===== src/rtl/json_motion_pkg.sv =====
// json_motion_pkg
// Shared definitions for the JSON motion serializer: ASCII byte constants,
// the serializer state encoding, frame layout constants and the speed
// saturation helper used by the per-channel formatter.
// No ports (package).
package json_motion_pkg;

  localparam logic [7:0] LBRACE = 8'h7B;
  localparam logic [7:0] RBRACE = 8'h7D;
  localparam logic [7:0] QUOTE  = 8'h22;
  localparam logic [7:0] COLON  = 8'h3A;
  localparam logic [7:0] COMMA  = 8'h2C;
  localparam logic [7:0] MINUS  = 8'h2D;
  localparam logic [7:0] DOT    = 8'h2E;
  localparam logic [7:0] ZERO   = 8'h30;
  localparam logic [7:0] NL     = 8'h0A;

  // Bytes that appear in every frame regardless of the two speed values:
  // {"T":d,"L":  ,"R":  }  \n
  localparam int FIXED_BYTES = 18;

  // Largest magnitude that can be expressed (1.00 in hundredths)
  localparam int SPEED_LIMIT = 100;

  typedef enum logic [1:0] {
    IDLE,
    CONVERT,
    EMIT,
    GAP
  } state_t;

  // Saturate a signed speed in hundredths to [-SPEED_LIMIT, +SPEED_LIMIT]
  function automatic int sat_speed(input int value);
    if (value > SPEED_LIMIT) return SPEED_LIMIT;
    if (value < -SPEED_LIMIT) return -SPEED_LIMIT;
    return value;
  endfunction

endpackage


===== src/rtl/speed_to_ascii.sv =====
// speed_to_ascii
// Combinational formatter for one wheel channel. Saturates the signed
// hundredths value and splits it into sign, integer digit and two fraction
// digits as ASCII characters.
// Ports:
//   speed      in  SPEED_W  signed speed in hundredths
//   neg        out 1        value (after saturation) is negative
//   sat        out 1        saturation changed the value
//   int_char   out 8        '0' or '1'
//   tenth_char out 8        tenths digit
//   hund_char  out 8        hundredths digit
module speed_to_ascii
  import json_motion_pkg::*;
#(
  parameter int SPEED_W = 8
)
(
  input  logic signed [SPEED_W-1:0] speed,
  output logic                      neg,
  output logic                      sat,
  output logic [7:0]                int_char,
  output logic [7:0]                tenth_char,
  output logic [7:0]                hund_char
);

  int clamped_value;
  int mag;
  int frac;

  always_comb begin
    clamped_value = sat_speed(int'(speed));
    sat           = (clamped_value != int'(speed));
    // Zero is never negative, so "-0.00" cannot be produced
    neg           = (clamped_value < 0);
    mag           = neg ? -clamped_value : clamped_value;
    // Only 100 carries into the integer digit; everything else is 0.xx
    frac          = (mag == SPEED_LIMIT) ? 0 : mag;
    int_char      = (mag == SPEED_LIMIT) ? (ZERO + 8'd1) : ZERO;
    tenth_char    = ZERO + 8'(frac / 10);
    hund_char     = ZERO + 8'(frac % 10);
  end

endmodule


===== src/rtl/json_motion_serializer.sv =====
// json_motion_serializer
// Streams a motion command as ASCII JSON  {"T":<CMD_T>,"L":<l>,"R":<r>}\n
// one byte at a time over a ready/valid interface toward uart_tx. Handles
// the command handshake, a heartbeat resend of the last command and an
// optional STOP frame after reset.
// Ports:
//   clk, rst               clock, asynchronous active-high reset
//   cmd_valid / cmd_ready  command handshake
//   left_speed/right_speed signed hundredths
//   tx_data/tx_valid/tx_ready  byte stream to the UART
//   busy                   CONVERT or EMIT in progress
//   frame_done             one-cycle pulse after the '\n' handshake
//   clamped                one-cycle pulse when an accepted command saturated
//   frame_count            completed frames, wraps
module json_motion_serializer
  import json_motion_pkg::*;
#(
  parameter int SPEED_W       = 8,
  parameter int CMD_T         = 1,
  parameter int RESEND_CYCLES = 25_000_000,
  parameter int STOP_ON_RESET = 1,
  parameter int CNT_W         = 16
)
(
  input  logic                      clk,
  input  logic                      rst,
  input  logic                      cmd_valid,
  output logic                      cmd_ready,
  input  logic signed [SPEED_W-1:0] left_speed,
  input  logic signed [SPEED_W-1:0] right_speed,
  output logic [7:0]                tx_data,
  output logic                      tx_valid,
  input  logic                      tx_ready,
  output logic                      busy,
  output logic                      frame_done,
  output logic                      clamped,
  output logic [CNT_W-1:0]          frame_count
);

  localparam int TIMER_W = (RESEND_CYCLES > 1) ? $clog2(RESEND_CYCLES) : 1;

  state_t state, state_next;

  logic signed [SPEED_W-1:0] lat_l, lat_r;
  // Low only in the first cycle after reset; that cycle is reserved for the STOP frame
  logic armed;
  // Heartbeat and STOP frames never report clamping
  logic suppress_clamp;
  logic [TIMER_W-1:0] timer;
  logic [4:0] idx;

  logic       l_neg, r_neg;
  logic [7:0] l_int, l_tenth, l_hund, r_int, r_tenth, r_hund;

  logic       cl_neg, cl_sat, cr_neg, cr_sat;
  logic [7:0] cl_int, cl_tenth, cl_hund, cr_int, cr_tenth, cr_hund;

  logic start_cmd, start_stop, start_hb, start_any;
  logic [4:0] l_len, r_len, r_hdr, r_val, last_idx;
  logic last_byte;
  logic [7:0] byte_out;

  speed_to_ascii #(.SPEED_W(SPEED_W)) u_left (
    .speed      (lat_l),
    .neg        (cl_neg),
    .sat        (cl_sat),
    .int_char   (cl_int),
    .tenth_char (cl_tenth),
    .hund_char  (cl_hund)
  );

  speed_to_ascii #(.SPEED_W(SPEED_W)) u_right (
    .speed      (lat_r),
    .neg        (cr_neg),
    .sat        (cr_sat),
    .int_char   (cr_int),
    .tenth_char (cr_tenth),
    .hund_char  (cr_hund)
  );

  // ,"L":  /  ,"R":  header for a value field
  function automatic logic [7:0] header_char(input logic [4:0] k, input logic [7:0] letter);
    case (k)
      5'd0:    return COMMA;
      5'd1:    return QUOTE;
      5'd2:    return letter;
      5'd3:    return QUOTE;
      default: return COLON;
    endcase
  endfunction

  // Character k of  [-]i.th
  function automatic logic [7:0] value_char(input logic [4:0] k, input logic neg,
                                            input logic [7:0] i, input logic [7:0] t,
                                            input logic [7:0] h);
    logic [4:0] j;
    j = neg ? (k - 5'd1) : k;
    if (neg && (k == 5'd0)) return MINUS;
    case (j)
      5'd0:    return i;
      5'd1:    return DOT;
      5'd2:    return t;
      default: return h;
    endcase
  endfunction

  // Frame start arbitration: STOP after reset, then a new command, then heartbeat.
  // The heartbeat launches on the IDLE cycle in which the timer would reach RESEND_CYCLES.
  always_comb begin
    start_stop = (state == IDLE) && !armed && (STOP_ON_RESET != 0);
    start_cmd  = (state == IDLE) && armed && cmd_valid;
    start_hb   = (state == IDLE) && armed && !cmd_valid && (RESEND_CYCLES != 0) &&
                 (timer == TIMER_W'(RESEND_CYCLES - 1));
    start_any  = start_stop || start_cmd || start_hb;
  end

  // Variable frame layout: each value is 4 chars, 5 with a leading '-'
  always_comb begin
    l_len     = l_neg ? 5'd5 : 5'd4;
    r_len     = r_neg ? 5'd5 : 5'd4;
    r_hdr     = 5'd11 + l_len;
    r_val     = r_hdr + 5'd5;
    last_idx  = 5'(FIXED_BYTES - 1) + l_len + r_len;
    last_byte = (idx == last_idx);
  end

  always_ff @(posedge clk or posedge rst) begin
    if (rst) state <= IDLE;
    else     state <= state_next;
  end

  always_comb begin
    state_next = state;
    case (state)
      IDLE:    if (start_any) state_next = CONVERT;
      CONVERT: state_next = EMIT;
      EMIT:    if (tx_ready && last_byte) state_next = GAP;
      GAP:     state_next = IDLE;
      default: state_next = IDLE;
    endcase
  end

  always_comb begin
    cmd_ready  = (state == IDLE) && armed;
    busy       = (state == CONVERT) || (state == EMIT);
    frame_done = (state == GAP);
    tx_valid   = (state == EMIT);
    clamped    = (state == CONVERT) && !suppress_clamp && (cl_sat || cr_sat);
    tx_data    = tx_valid ? byte_out : 8'h00;
  end

  // Byte selected by idx within the current frame
  always_comb begin
    byte_out = NL;
    if (idx < 5'd5) begin
      case (idx)
        5'd0:    byte_out = LBRACE;
        5'd1:    byte_out = QUOTE;
        5'd2:    byte_out = "T";
        5'd3:    byte_out = QUOTE;
        default: byte_out = COLON;
      endcase
    end else if (idx == 5'd5) begin
      byte_out = ZERO + 8'(CMD_T);
    end else if (idx < 5'd11) begin
      byte_out = header_char(idx - 5'd6, "L");
    end else if (idx < r_hdr) begin
      byte_out = value_char(idx - 5'd11, l_neg, l_int, l_tenth, l_hund);
    end else if (idx < r_val) begin
      byte_out = header_char(idx - r_hdr, "R");
    end else if (idx < (r_val + r_len)) begin
      byte_out = value_char(idx - r_val, r_neg, r_int, r_tenth, r_hund);
    end else if (idx < last_idx) begin
      byte_out = RBRACE;
    end
  end

  // Latched command, digit registers, byte index, resend timer and frame counter
  always_ff @(posedge clk or posedge rst) begin
    if (rst) begin
      armed          <= 1'b0;
      suppress_clamp <= 1'b0;
      lat_l          <= '0;
      lat_r          <= '0;
      timer          <= '0;
      idx            <= '0;
      l_neg          <= 1'b0;
      r_neg          <= 1'b0;
      l_int          <= ZERO;
      l_tenth        <= ZERO;
      l_hund         <= ZERO;
      r_int          <= ZERO;
      r_tenth        <= ZERO;
      r_hund         <= ZERO;
      frame_count    <= '0;
    end else begin
      armed <= 1'b1;

      if (start_cmd) begin
        lat_l          <= left_speed;
        lat_r          <= right_speed;
        suppress_clamp <= 1'b0;
      end else if (start_stop) begin
        lat_l          <= '0;
        lat_r          <= '0;
        suppress_clamp <= 1'b1;
      end else if (start_hb) begin
        suppress_clamp <= 1'b1;
      end

      if (start_any) timer <= '0;
      else if ((state == IDLE) && (RESEND_CYCLES != 0)) timer <= timer + TIMER_W'(1);

      if (state == CONVERT) begin
        idx     <= '0;
        l_neg   <= cl_neg;
        l_int   <= cl_int;
        l_tenth <= cl_tenth;
        l_hund  <= cl_hund;
        r_neg   <= cr_neg;
        r_int   <= cr_int;
        r_tenth <= cr_tenth;
        r_hund  <= cr_hund;
      end else if ((state == EMIT) && tx_ready) begin
        idx <= idx + 5'd1;
        if (last_byte) frame_count <= frame_count + CNT_W'(1);
      end
    end
  end

endmodule


===== config.mk =====
export PLATFORM = ihp-sg13g2
export DESIGN_NAME = json_motion_serializer
export DESIGN_NICKNAME = d
export VERILOG_FILES = /design/src/rtl/json_motion_pkg.sv /design/src/rtl/speed_to_ascii.sv /design/src/rtl/json_motion_serializer.sv
export SDC_FILE = /design/constraint.sdc
export NUM_CORES = 1
export LEC_CHECK = 0
export ABC_AREA = 1
export BUFFER_PORTS_ARGS = -buffer_cell sg13g2_buf_4
export CAP_MARGIN = 10
export CELL_PAD_IN_SITES_DETAIL_PLACEMENT = 2
export CELL_PAD_IN_SITES_GLOBAL_PLACEMENT = 2
export CORE_ASPECT_RATIO = 1.5
export CORE_MARGIN = 20
export CORE_UTILIZATION = 34
export DETAILED_ROUTE_END_ITERATION = 6
export PLACE_DENSITY = 0.9
export SKIP_CTS_REPAIR_TIMING = 1
export SLEW_MARGIN = 15
export SYNTH_ARGS = -nofsm -noshare
export SYNTH_HDL_FRONTEND = slang
export SYNTH_SLANG_ARGS = --single-unit

===== constraint.sdc =====
create_clock -name clk -period 1.9 [get_ports clk]
set_input_delay 0.095 -clock clk [delete_from_list [all_inputs] [get_ports clk]]
set_output_delay 0.095 -clock clk [all_outputs]
set_load 0.1 [all_outputs]

# ---- Word-level counts from Yosys, hierarchy flattened
# Index checks and enable logic that the tools add are counted.
dict set report op_classes {
  add_sub_neg 20
  div_mod_pow 4
  magnitude_cmp 12
  eq_ne 25
  mux 66
  n_bitwise 1
  n_reduce_logical 35
}
# operator count
set ops {}
lappend ops {{2-to-1 mux 32 bit} 10}
lappend ops {{2-to-1 mux 8 bit} 14}
lappend ops {{divider 32 x 5 -> 32 bit (second input constant)} 2}
lappend ops {{== test 32 x 8 -> 1 bit (second input constant)} 2}
lappend ops {{less-than comparator 32 x 1 -> 1 bit (second input constant)} 2}
lappend ops {{modulo 32 x 5 -> 32 bit (second input constant)} 2}
lappend ops {{!= test 32 x 8 -> 1 bit} 2}
lappend ops {{negation 32 bit} 2}
lappend ops {{one-hot mux 7 bit (3 select lines)} 3}
lappend ops {{2-to-1 mux 25 bit} 2}
lappend ops {{one-hot mux 8 bit (3 select lines)} 2}
lappend ops {{== test 5 x 2 -> 1 bit (second input constant)} 8}
lappend ops {{logical NOT 5 bit} 7}
lappend ops {{adder 6 x 8 -> 8 bit (first input constant)} 4}
lappend ops {{adder 25 x 1 -> 25 bit (second input constant)} 1}
lappend ops {{== test 25 bit (second input constant)} 1}
lappend ops {{== test 5 x 1 -> 1 bit (second input constant)} 5}
lappend ops {{2-to-1 mux 1 bit} 25}
lappend ops {{2-to-1 mux 7 bit} 3}
lappend ops {{less-than comparator 5 bit} 4}
lappend ops {{2-to-1 mux 5 bit} 4}
lappend ops {{adder 16 x 1 -> 16 bit (second input constant)} 1}
lappend ops {{greater-than comparator 8 bit (second input constant)} 2}
lappend ops {{less-than comparator 8 bit (second input constant)} 2}
lappend ops {{other kinds (29)} 53}
dict set report totals {
  ff_bits 116
  input_bits 20
  elab_cells 179
}

# ---- Depth between registers and ports, before layout
# Gate-level depths: netlist (run 1).
dict set report logic_depth {
  ltp_word 21
  mapped_depth 28
  ltp_nobuf 28
}

# ---- Hierarchy
# A second synthesis (run 1) with hierarchy kept.
dict set report hier_totals {
  cells_unflattened 970
  area_unflattened_um2 13253.8
}
# module n_inst cells_per_inst area_per_inst_um2
set by_module_without_submodules {}
lappend by_module_without_submodules {json_motion_serializer 1 704 10931.3}
lappend by_module_without_submodules {speed_to_ascii 2 133 1161.2}

# ---- Least setup slack after synthesis (run 1)
# OpenSTA, ideal clock, no wires.
dict set report synth_path {
  kind {register to output}
  start {register state[1]}
  end {output tx_data[4]}
  arrival_time_ns 2.323
  setup_slack_ns -0.518
  stages_incl_launch_ff 5
  path_buffers 0
  path_cell_list {dfrbpq_1 -> inv_1 -> nor2_1 -> inv_1 -> nor3_1}
}
dict set report synth_via {
  elab_chain_len 2
}
# item line
set synth_lines {}
lappend synth_lines {{start: declaration} json_motion_serializer.sv:42} ;# state_t state, state_next;
lappend synth_lines {{start signal: assignment} json_motion_serializer.sv:129} ;# else state <= state_next;
lappend synth_lines {{== test 2 bit} json_motion_serializer.sv:147} ;# tx_valid = (state == EMIT);
lappend synth_lines {{net tx_valid} json_motion_serializer.sv:32} ;# output logic tx_valid,
lappend synth_lines {{2-to-1 mux 8 bit} json_motion_serializer.sv:149} ;# tx_data = tx_valid ? byte_out : 8'h00;
lappend synth_lines {{end: declaration} json_motion_serializer.sv:31} ;# output logic [7:0] tx_data,
# The timed path passes the listed nets, and every way through them passes these cells.

# ---- Worst setup path after layout (run 1)
dict set report layout_path {
  start {register lat_r[1]}
  end {register r_hund[1]}
}
dict set report layout_via {
  elab_chain_len 11
  word_cells_on_any_way 16
}
# item line
set layout_lines {}
lappend layout_lines {{start: declaration} json_motion_serializer.sv:44} ;# logic signed [SPEED_W-1:0] lat_l, lat_r;
lappend layout_lines {{start signal: assignment} json_motion_serializer.sv:201} ;# lat_r <= right_speed;
lappend layout_lines {{less-than comparator 8 bit or greater-than comparator 8 bit (tied branches)} {json_motion_pkg.sv:35, json_motion_pkg.sv:34}}
lappend layout_lines {{2-to-1 mux 1 bit or 2-to-1 mux 7 bit (tied branches)} {json_motion_pkg.sv:35, json_motion_pkg.sv:34}}
lappend layout_lines {{2-to-1 mux 1 bit or 2-to-1 mux 32 bit (tied branches)} json_motion_pkg.sv:35} ;# if (value < -SPEED_LIMIT) return -SPEED_LIMIT;
lappend layout_lines {{2-to-1 mux 32 bit} json_motion_pkg.sv:36} ;# return value;
lappend layout_lines {{2-to-1 mux 32 bit *} json_motion_pkg.sv:35}
lappend layout_lines {{negation 32 bit or less-than comparator 32 x 1 -> 1 bit (tied branches)} {speed_to_ascii.sv:35, speed_to_ascii.sv:34}}
lappend layout_lines {{2-to-1 mux 32 bit *} speed_to_ascii.sv:35} ;# mag = neg ? -clamped_value : clamped_value;
lappend layout_lines {{== test 32 x 8 -> 1 bit} speed_to_ascii.sv:37} ;# frac = (mag == SPEED_LIMIT) ? 0 : mag;
lappend layout_lines {{2-to-1 mux 32 bit *} speed_to_ascii.sv:37}
lappend layout_lines {{modulo 32 x 5 -> 32 bit *} speed_to_ascii.sv:40} ;# hund_char = ZERO + 8'(frac % 10);
lappend layout_lines {{adder 6 x 8 -> 8 bit *} speed_to_ascii.sv:40}
lappend layout_lines {{end signal: assignment} json_motion_serializer.sv:223} ;# r_hund <= cr_hund;
lappend layout_lines {{end: declaration} json_motion_serializer.sv:53} ;# logic [7:0] l_int, l_tenth, l_hund, r_int, r_tenth, r_hund;
# Mark *: on every way between the ends. The rest lies on a longest branch, timed or not. The select of a mux whose other input is x is not followed.
# A chain may end at the register's enable or synchronous reset.

==> results of run 1 <==
-- registers in the layout (all words and copies together), names as in the netlist, 2 cells and up --
signal and count:
r_hund 4, frame_count 16, idx 5, timer 25, r_tenth 4, l_tenth 4
state 2, l_hund 4, lat_r 8, lat_l 8
-- cells in the mapped netlist (4+ instances only) --
cell type	instances	area (sq um)
nand2_1	112	813
inv_1	104	566
nor2_1	94	682
dfrbpq_1	86	4210
o21ai_1	70	635
nand3_1	52	472
a21oi_1	41	372
nand2_2	35	381
xnor2_1	23	334
nor3_1	21	191
nand4_1	20	218
buf_1	16	116
inv_2	14	102
nor2b_1	14	127
nor2_2	8	87.1
xor2_1	8	116
nand2b_1	7	63.5
nor3_2	7	114
mux2_1	6	109
a22oi_1	5	54.2
nand3b_1	5	63.5
nor4_1	5	54.4
a21o_1	4	50.8
-- power by group through the flow --
stage                     registers [mW]  logic, mW  clock network, mW
final                               3.59       8.28               1.94
after global routing                3.63       8.97               2.03
after CTS                           3.53       6.68               1.93
after detailed placement            3.53       6.39                  0
after global placement              3.49       5.90                  0
after floorplan                     3.43       4.11                  0
-- worst min path at each step --
stage                   startpoint  endpoint  slack (ns)  depth (start not counted)
floorplan            left_speed[3]  lat_l[3]        0.20                          2
global placement    right_speed[2]  lat_r[2]        0.27                          3
detailed placement  right_speed[2]  lat_r[2]        0.27                          3
CTS                 right_speed[2]  lat_r[2]       -0.04                          3
global route         left_speed[3]  lat_l[3]      -0.008                          3
finish               left_speed[3]  lat_l[3]       -0.01                          3
-- per-layer routing --
layer | GRT usage | part of all wire
Metal3 | 0.102 | 0.32
Metal5 | 0 | 0.00047
Metal4 | 0.00164 | 0.083
Metal2 | 0.276 | 0.60
-- cell type report --
cell class | instances | area share
tie cells | 2 | 0.00101
multi-input cells | 550 | 0.380
clock inverters | 10 | 0.00380
clock buffers | 17 | 0.0523
repair buffers | 342 | 0.217
inverters | 119 | 0.0506
flip-flops and latches | 86 | 0.296
-- logic make-up (layout without fill, tap and decap cells) --
group	after synthesis	after routing
compound gates	125	125
xor+xnor	31	31
buf+inv	140	488
flops	86	86
mux	6	6
other cells	2	2
simple gates	388	388
-- critical path: stages, from the launching register on --
cell and delay, ns:
dfrbpq_2 0.21, inv_4 0.03, nand2_2 0.06, nand2_2 0.05, nand2_2 0.05, nand2_2 0.05
nand4_1 0.20, buf_1 0.13, nand2_1 0.05, nand2_1 0.10, nand2_2 0.07, buf_1 0.09
buf_1 0.11, inv_1 0.06, nand2_2 0.06, buf_1 0.09, nand3_1 0.14, xor2_1 0.17
nand2_2 0.06, nand2_2 0.07, nand2_2 0.07, nand3_1 0.16, nand2_2 0.07, nand2_2 0.08
nand2_2 0.06, nor2b_2 0.12, nor2_2 0.04
-- metrics by stage --
step                       util  area [sq um]  setup WS, ns  total power, mW  hold slack [ns]
after detailed placement  0.416         12200        -0.417             9.92            0.275
after CTS                 0.443         13000        -0.608             12.1          -0.0372
after global placement    0.416         12200        -0.203             9.39            0.269
after floorplan               -         10300       -0.0736             7.54            0.201
after global routing      0.488         14300        -0.865             14.6         -0.00775
final                     0.488         14300        -0.678             13.8          -0.0128
==> results.yml, run 1 <==
status:
  status: "finished, violations left"
  violations: "hold timing, fanout limit, setup timing"
timing:
  final.setup.worst_slack_ns: -0.678
  finalHoldViolations: 2
  rsz0062_at_grt: "yes"
  worst_pin_slew_ns: 0.356
  hold_ws_ns: -0.0128
  final-setup-viol-count: 33
  post-route-period-util: 1.36
  post-route-min-period_ns: 2.58
  max_clock_freq_mhz: 388
  max_slew_margin: 0.858
  drv_fanout: 1
  tns_ns: -10.56
  fin_skew_ns: 0.0131
  slew_viol_final: 0
cts:
  cts.path.max_buffers: 2
  clock_latency_ns: 0.31
  cts_sinks: 86
  numCtsBuffers: 17
  cts.clk_slew.worst_paths_ns: 0.03
  htreeDepth: 4
  cts_tree: "done"
  cts-root-buf: "buf_8"
layout:
  seqCellArea_sq_mm: 0.00423
  fillers: 1948
  fin_nets: 1138
  n_antenna_cell: 0
  synthToLayoutAreaGrowth_pct: 40.2
  drive_above_1_share: 0.240
  finalNonFillerCells: 1126
  multi_input_area_sq_mm: 0.00543
  mostFrequentLayoutCell: "buf_1"
  final_cell_mix: "buf_1, inv_1, nand2_1, dfrbpq_1, o21ai_1"
hold_path:
  hold_path_class: "in -> reg"
floorplanning:
  dieArea_sq_mm: 0.0458
  die_w_um: 181
  start_util: 0.348
  core_area_sq_mm: 0.0293
  well_tap_count: 0
  fp.dieH_um: 252
  row_count: 55
  pin_count: 49
placement:
  port_buffers: 47
  dp_hpwl_um: 21900
  gp_congestion: 0.492
  placed_cells: 1001
detailed_routing:
  avgRoutedWirePerCell_um: 34.3
  wl_metal4_um: 3200
  finalWirelength_um: 38600
  via_per_inst: 6.35
  drt-metal2-wl_um: 23100
  drt_iter0_drc: 610
  ant_nets: 0
  vias: 7150
  wl_metal3_um: 12300
  dr.pass1.iters: 4
  drc: 0
worst_setup_path:
  cp_max_fo: 3
  critPathKind: "reg -> reg"
  critPathLaunchType: "flip-flop"
  rr_startpoint: "lat_r[1]"
  ff2ff_setup_slack_ns: -0.68
  critPathArrivalTime_ns: 2.76
  critPathLaunch: "lat_r[1]"
  endpoint: "r_hund[1]"
  r2r-end: "r_hund[1]"
  critical_path_required_ns: 2.08
  end_kind: "flip-flop"
  reg2reg_depth: 26
yosys:
  synth_cells: 778
  synth_comb_area_leader: "simple AND/OR/NAND/NOR gates"
  syn-num-nets: 798
  synth_area_sq_mm: 0.0102
  synthFlopType: "dfrbpq_1"
  synth-seq-area-share: 0.413
  synth_compound_area_frac: 0.116
  yosysWarnings: 1
  synth_seq_cells: 86
  yosys.area_share.simple: 0.329
  synth_area_per_cell_sq_um: 13.1
  synthMuxAreaShare: 0.0107
  synth_xor_area_frac: 0.0441
  synth_cell_types: 35
global_route:
  grtUsageTotal: 0.0899
  antenna_found_initial: 0
  grt_pass1_vias: 6381
  grt_pass1_wl_um: 47300
  overflow: 0
  grt_max_degree: 17
power:
  p_clk_frac: 0.141
  seqPwrFrac: 0.260
  power_density_mw_per_mm2: 965
  p_sw_frac: 0.450
  p_int_mw: 7.59
  p_switching_mw: 6.22
  ir_drop_v: 0.0357
  p_comb_frac: 0.599
  p_leak_nw: 1010
flow_run:
  drv_cap: 0
Power figures use the tool's default switching activity.
==> run 2: changes to the inputs <==
ABC_AREA = not set   (was 1)
CORE_ASPECT_RATIO = 1.2   (was 1.5)
CORE_UTILIZATION = 35   (was 34)
CTS_CLUSTER_SIZE = 6   (was not set)
==> results.yml, run 2 <==
power:
  power_density_mw_per_mm2: 710
  ir_drop_v: 0.0147
  p_leak_nw: 1240
floorplanning:
  start_util: 0.360
  row_count: 52
  dieArea_sq_mm: 0.0503
  core_area_sq_mm: 0.0329
  well_tap_count: 0
  die_w_um: 208
  fp.dieH_um: 242
  pin_count: 49
yosys:
  yosys.area_share.simple: 0.315
  yosysWarnings: 1
  synthFlopType: "dfrbpq_1"
  yosysTopAreaCellShare: 0.355
  synth-seq-area-share: 0.355
  synth_area_sq_mm: 0.0119
  syn-num-nets: 917
  synth_top_area_cell: "dfrbpq_1"
  synth_xor_area_frac: 0.0478
  synth_comb_area_leader: "simple AND/OR/NAND/NOR gates"
  synth_compound_area_frac: 0.174
  synth_cell_types: 37
  synth_cells: 897
  synthMuxAreaShare: 0.0168
  synth_area_per_cell_sq_um: 13.2
  synth_common_cells: "o21ai_1, nor2_1, dfrbpq_1, nand2_1, inv_1"
  synth_seq_cells: 86
  ys_top_cells_by_area: "dfrbpq_1, o21ai_1, nor2_1, nand2_1, a21oi_1"
  yosysMostFrequentCell: "o21ai_1"
cts:
  cts.path.max_buffers: 2
  cts.clk_slew.worst_paths_ns: 0.03
  numCtsBuffers: 17
  htreeDepth: 4
  cts_tree: "done"
  clock_latency_ns: 0.31
  cts_sinks: 86
  cts-root-buf: "buf_8"
timing:
  hold_ws_ns: 0.0218
  drv_fanout: 1
  slew_viol_final: 0
  fin_skew_ns: 0.00790
  max_clock_freq_mhz: 485
  final-setup-viol-count: 6
  rsz0062_at_grt: "yes"
  worst_pin_slew_ns: 0.519
  max_slew_margin: 0.793
  finalHoldViolations: 0
  post-route-min-period_ns: 2.06
  final.setup.worst_slack_ns: -0.164
  post-route-period-util: 1.09
global_route:
  grt_pass1_vias: 7278
  grt_pass1_wl_um: 50900
  grt_max_degree: 17
  overflow: 0
  antenna_found_initial: 0
  grtUsageTotal: 0.0865
status:
  violations: "fanout limit, setup timing"
  status: "finished, violations left"
worst_setup_path:
  cp_num_buf_inv: 1
  cp_num_cells: 9
  crit_path_top_delay_cell: "nor4_1"
  critPathLaunchType: "flip-flop"
  critical_path_required_ns: 2.08
  critPathArrivalTime_ns: 2.25
  critPathMaxStageDelay_ns: 0.36
  critPathTopFamily: "simple AND/OR/NAND/NOR gates"
  reg2reg_depth: 9
  end_kind: "flip-flop"
  critPathKind: "reg -> reg"
  worstPathCellList: "nand3b_1 -> nor4_1 -> o21ai_1 -> nor3_2 -> nand2_2 -> nor4_2 -> buf_1 -> nand2_1 -> xnor2_1"
  cp_max_fo: 7
layout:
  seqCellArea_sq_mm: 0.00423
  n_antenna_cell: 0
  fin_nets: 1038
  fillers: 2226
  synthToLayoutAreaGrowth_pct: 18.2
  largest_reg_flops: 25
  reg.largest.list: "timer x25, frame_count x16"
  multi_input_area_sq_mm: 0.00668
  final_cell_mix: "buf_1, o21ai_1, nand2_1, nor2_1, dfrbpq_1"
  final_area_sq_mm: 0.0140
  drive_above_1_share: 0.127
  mostFrequentLayoutCell: "buf_1"
  largest-register: "timer"
detailed_routing:
  ant_nets: 0
  vias: 7254
  via_per_inst: 7.07
  drc: 0
  dr.pass1.iters: 5
  finalWirelength_um: 34600
  drt_iter0_drc: 449
  avgRoutedWirePerCell_um: 33.7
hold_path:
  hold_path_class: "in -> reg"
  hold_path_depth: 3
placement:
  dp_hpwl_um: 23400
  gp_congestion: 0.496
  port_buffers: 47
  dpl_cell_area_sq_mm: 0.0126
flow_run:
  drv_cap: 0
[run 2: cell count changes in the layout (fill, tap and decap cells not counted), moves of 28 or more]
| cell | previous run | this run |
|---|---|---|
| nand2_2 | 58 | 4 |
| nor2_2 | 48 | 5 |
| buf_1 | 252 | 104 |
| a22oi_1 | 5 | 39 |
| nor2_1 | 54 | 82 |
| inv_1 | 101 | 60 |
[run 2: cells by family after synthesis]
kind of cell / count (synthesis)
AOI/OAI and AO/OA: 205
xor gates and xnor gates: 39
buffers and inverters: 140
DFF: 86
muxes: 11
other: 2
and+or+nand+nor: 414
[run 2: where the power goes]
group	internal (mW)	total, mW	switching [mW]
registers	2.99	3.35	0.360
logic	1.67	4.70	3.02
clock network	1.28	1.90	0.619
[run 2: worst paths after layout]
check | slack, ns | endpoint | start
setup / recovery | -0.16 | frame_count[14] | idx[3]
hold / removal | 0.02 | lat_l[4] | left_speed[4]
setup reg to reg | -0.16 | frame_count[14] | idx[3]
hold reg to reg | 0.29 | frame_count[15] | frame_count[15]
max in group asynchronous | 1.27 | l_hund[3] | rst
min in group asynchronous | 0.09 | timer[18] | rst
[run 2: worst min-delay path, delay by kind of cell]
| family | cells | cell delay, ns |
|---|---|---|
| compound gates | 1 | 0.08 |
| buf+inv | 2 | 0.11 |
[run 2: cell type report]
cell class                 instances  share of cell area
multi-input combinational        669               0.477
inverter                          52              0.0205
sequential                        86               0.302
clock inverter                    10             0.00388
timing repair buffer             190               0.143
tie                                2             0.00104
clock buffer                      17              0.0535
[run 2: per-layer routing]
layer,wire (um),share of wire,global-route usage
Metal5,38,0.0011,0
Metal4,1800,0.052,0.000526
Metal3,13200,0.38,0.119
Metal2,19600,0.57,0.240
[run 2: stage by stage]
step	setup TNS, ns	power (mW)	instances	worst slack [ns]	util
2_1_floorplan	0	6.53	897	0.000376	-
3_3_place_gp	0	7.46	966	0.223	0.382
3_5_place_dp	0	7.63	966	0.146	0.382
4_1_cts	-0.749	9.66	993	-0.210	0.406
5_1_grt	-1.86	10.5	1026	-0.303	0.426
6_report	-0.500	9.95	1026	-0.164	0.426
==> run 3: changes to the inputs <==
CORE_UTILIZATION = 39   (was 35)
PLACE_DENSITY = 0.95   (was 0.9)
clock period = 2.2 ns   (was 1.9 ns; I/O delays follow)
==> results.yml, run 3 (same netlist as run 2, synthesis figures left out) <==
placement:
  gp_congestion: 0.499
  port_buffers: 47
  dp_hpwl_um: 22800
worst_setup_path:
  cp_max_fo: 8
  worstPathCellList: "buf_1 -> inv_2 -> buf_2 -> nor2_1 -> nor3_1 -> nor3_1 -> o21ai_1 -> a221oi_1 -> a21oi_1 -> nor2_1 -> buf_4"
  crit_path_top_delay_cell: "dfrbpq_2"
  end_kind: "output port"
  critPathKind: "reg -> out"
  critPathMaxStageDelay_ns: 0.24
  critical_path_required_ns: 2.09
  critPathArrivalTime_ns: 1.94
  critPathLaunchType: "flip-flop"
floorplanning:
  die_w_um: 199
  row_count: 49
  fp.dieH_um: 231
  well_tap_count: 0
  pin_count: 49
  dieArea_sq_mm: 0.0460
  start_util: 0.403
  core_area_sq_mm: 0.0294
layout:
  mostFrequentLayoutCell: "o21ai_1"
  utilization: 0.461
  fillers: 1952
  synthToLayoutAreaGrowth_pct: 14.3
  reg.largest.list: "timer x25, frame_count x16"
  fin_nets: 1005
  drive_above_1_share: 0.0937
  largest_reg_flops: 25
  final_cell_mix: "o21ai_1, nor2_1, buf_1, nand2_1, dfrbpq_1"
  largest-register: "timer"
  n_antenna_cell: 0
timing:
  finalHoldViolations: 0
  post-route-period-util: 0.932
  fin_skew_ns: 0.00531
  worst_pin_slew_ns: 0.408
  post-route-min-period_ns: 2.05
  max_clock_freq_mhz: 488
  drv_fanout: 1
  rsz0062_at_grt: "yes"
  final-setup-viol-count: 0
  max_slew_margin: 0.837
  slew_viol_final: 0
cts:
  cts.clk_slew.worst_paths_ns: 0.03
  cts_tree: "done"
  cts_sinks: 86
  numCtsBuffers: 17
  cts.path.max_buffers: 2
  clock_latency_ns: 0.30
  htreeDepth: 4
  cts-root-buf: "buf_8"
detailed_routing:
  avgRoutedWirePerCell_um: 33.4
  vias: 7107
  dr.pass1.iters: 4
  finalWirelength_um: 33200
  via_per_inst: 7.16
  drc: 0
  ant_nets: 0
  drt_iter0_drc: 455
hold_path:
  hold_path_class: "in -> reg"
power:
  power_density_mw_per_mm2: 621
  ir_drop_v: 0.0132
  p_total_mw: 8.42
  p_leak_nw: 1050
global_route:
  antenna_found_initial: 0
  overflow: 0
  grt_max_degree: 17
  grt_pass1_wl_um: 51600
  grtUsageTotal: 0.0956
  grt_pass1_vias: 7165
status:
  violations: "fanout limit"
  status: "finished, violations left"
flow_run:
  drv_cap: 0
[run 3: area by class of cell]
cell class / instances / area, sq um / share of cell area
clock inverter: 10 / 54.4 / 0.00402
timing repair buffer: 157 / 1650 / 0.122
inverter: 52 / 287 / 0.0211
clock buffer: 17 / 749 / 0.0553
tie: 2 / 14.5 / 0.00107
sequential: 86 / 4220 / 0.311
multi-input combinational: 669 / 6580 / 0.485
[run 3: power breakdown]
group / internal [mW] / switching [mW]
Combinational: 1.30 / 2.60
Clock: 1.10 / 0.548
Sequential: 2.58 / 0.284
Total: 4.99 / 3.43
[run 3: path summary, 6_finish.rpt]
| path | start | endpoint | slack [ns] | cells after the start |
|---|---|---|---|---|
| setup / recovery | idx[2] | tx_data[3] | 0.15 | 11 |
| hold / removal | left_speed[0] | lat_l[0] | 0.03 | 3 |
| setup reg to reg | lat_l[3] | l_tenth[0] | 0.25 | 10 |
| hold reg to reg | frame_count[15] | frame_count[15] | 0.29 | 1 |
| max in group asynchronous | rst | r_tenth[1] | 1.48 | 4 |
| min in group asynchronous | rst | timer[3] | 0.33 | 3 |
[run 3: metrics by stage]
stage | setup TNS, ns | instance area (sq um) | setup slack [ns] | hold WS, ns | instances
CTS | -0.0188 | 13200 | -0.0159 | -0.0405 | 975
detailed placement | 0 | 12400 | 0.240 | 0.280 | 948
floorplan | 0 | 11900 | 0.280 | 0.221 | 897
global route | -0.0271 | 13600 | -0.0149 | 0.0251 | 993
global placement | 0 | 12400 | 0.397 | 0.272 | 948
finish | 0 | 13600 | 0.149 | 0.0321 | 993
[run 3: worst max-delay path, delay by kind of cell, from the launching register on]
family	cells	cell delay (ns)
AO/OA/AOI/OAI	3	0.40
buffers and inverters	4	0.60
AND/OR/NAND/NOR	4	0.40
flip-flops	1	0.24
[run 3: layer usage]
layer / global-route usage / up-vias / routed length, um
Metal1: - / 3347 / -
Metal2: 0.267 / 3528 / 19000
Metal3: 0.127 / 230 / 12800
Metal4: 0.00246 / 2 / 1420
Metal5: 0 / - / 35
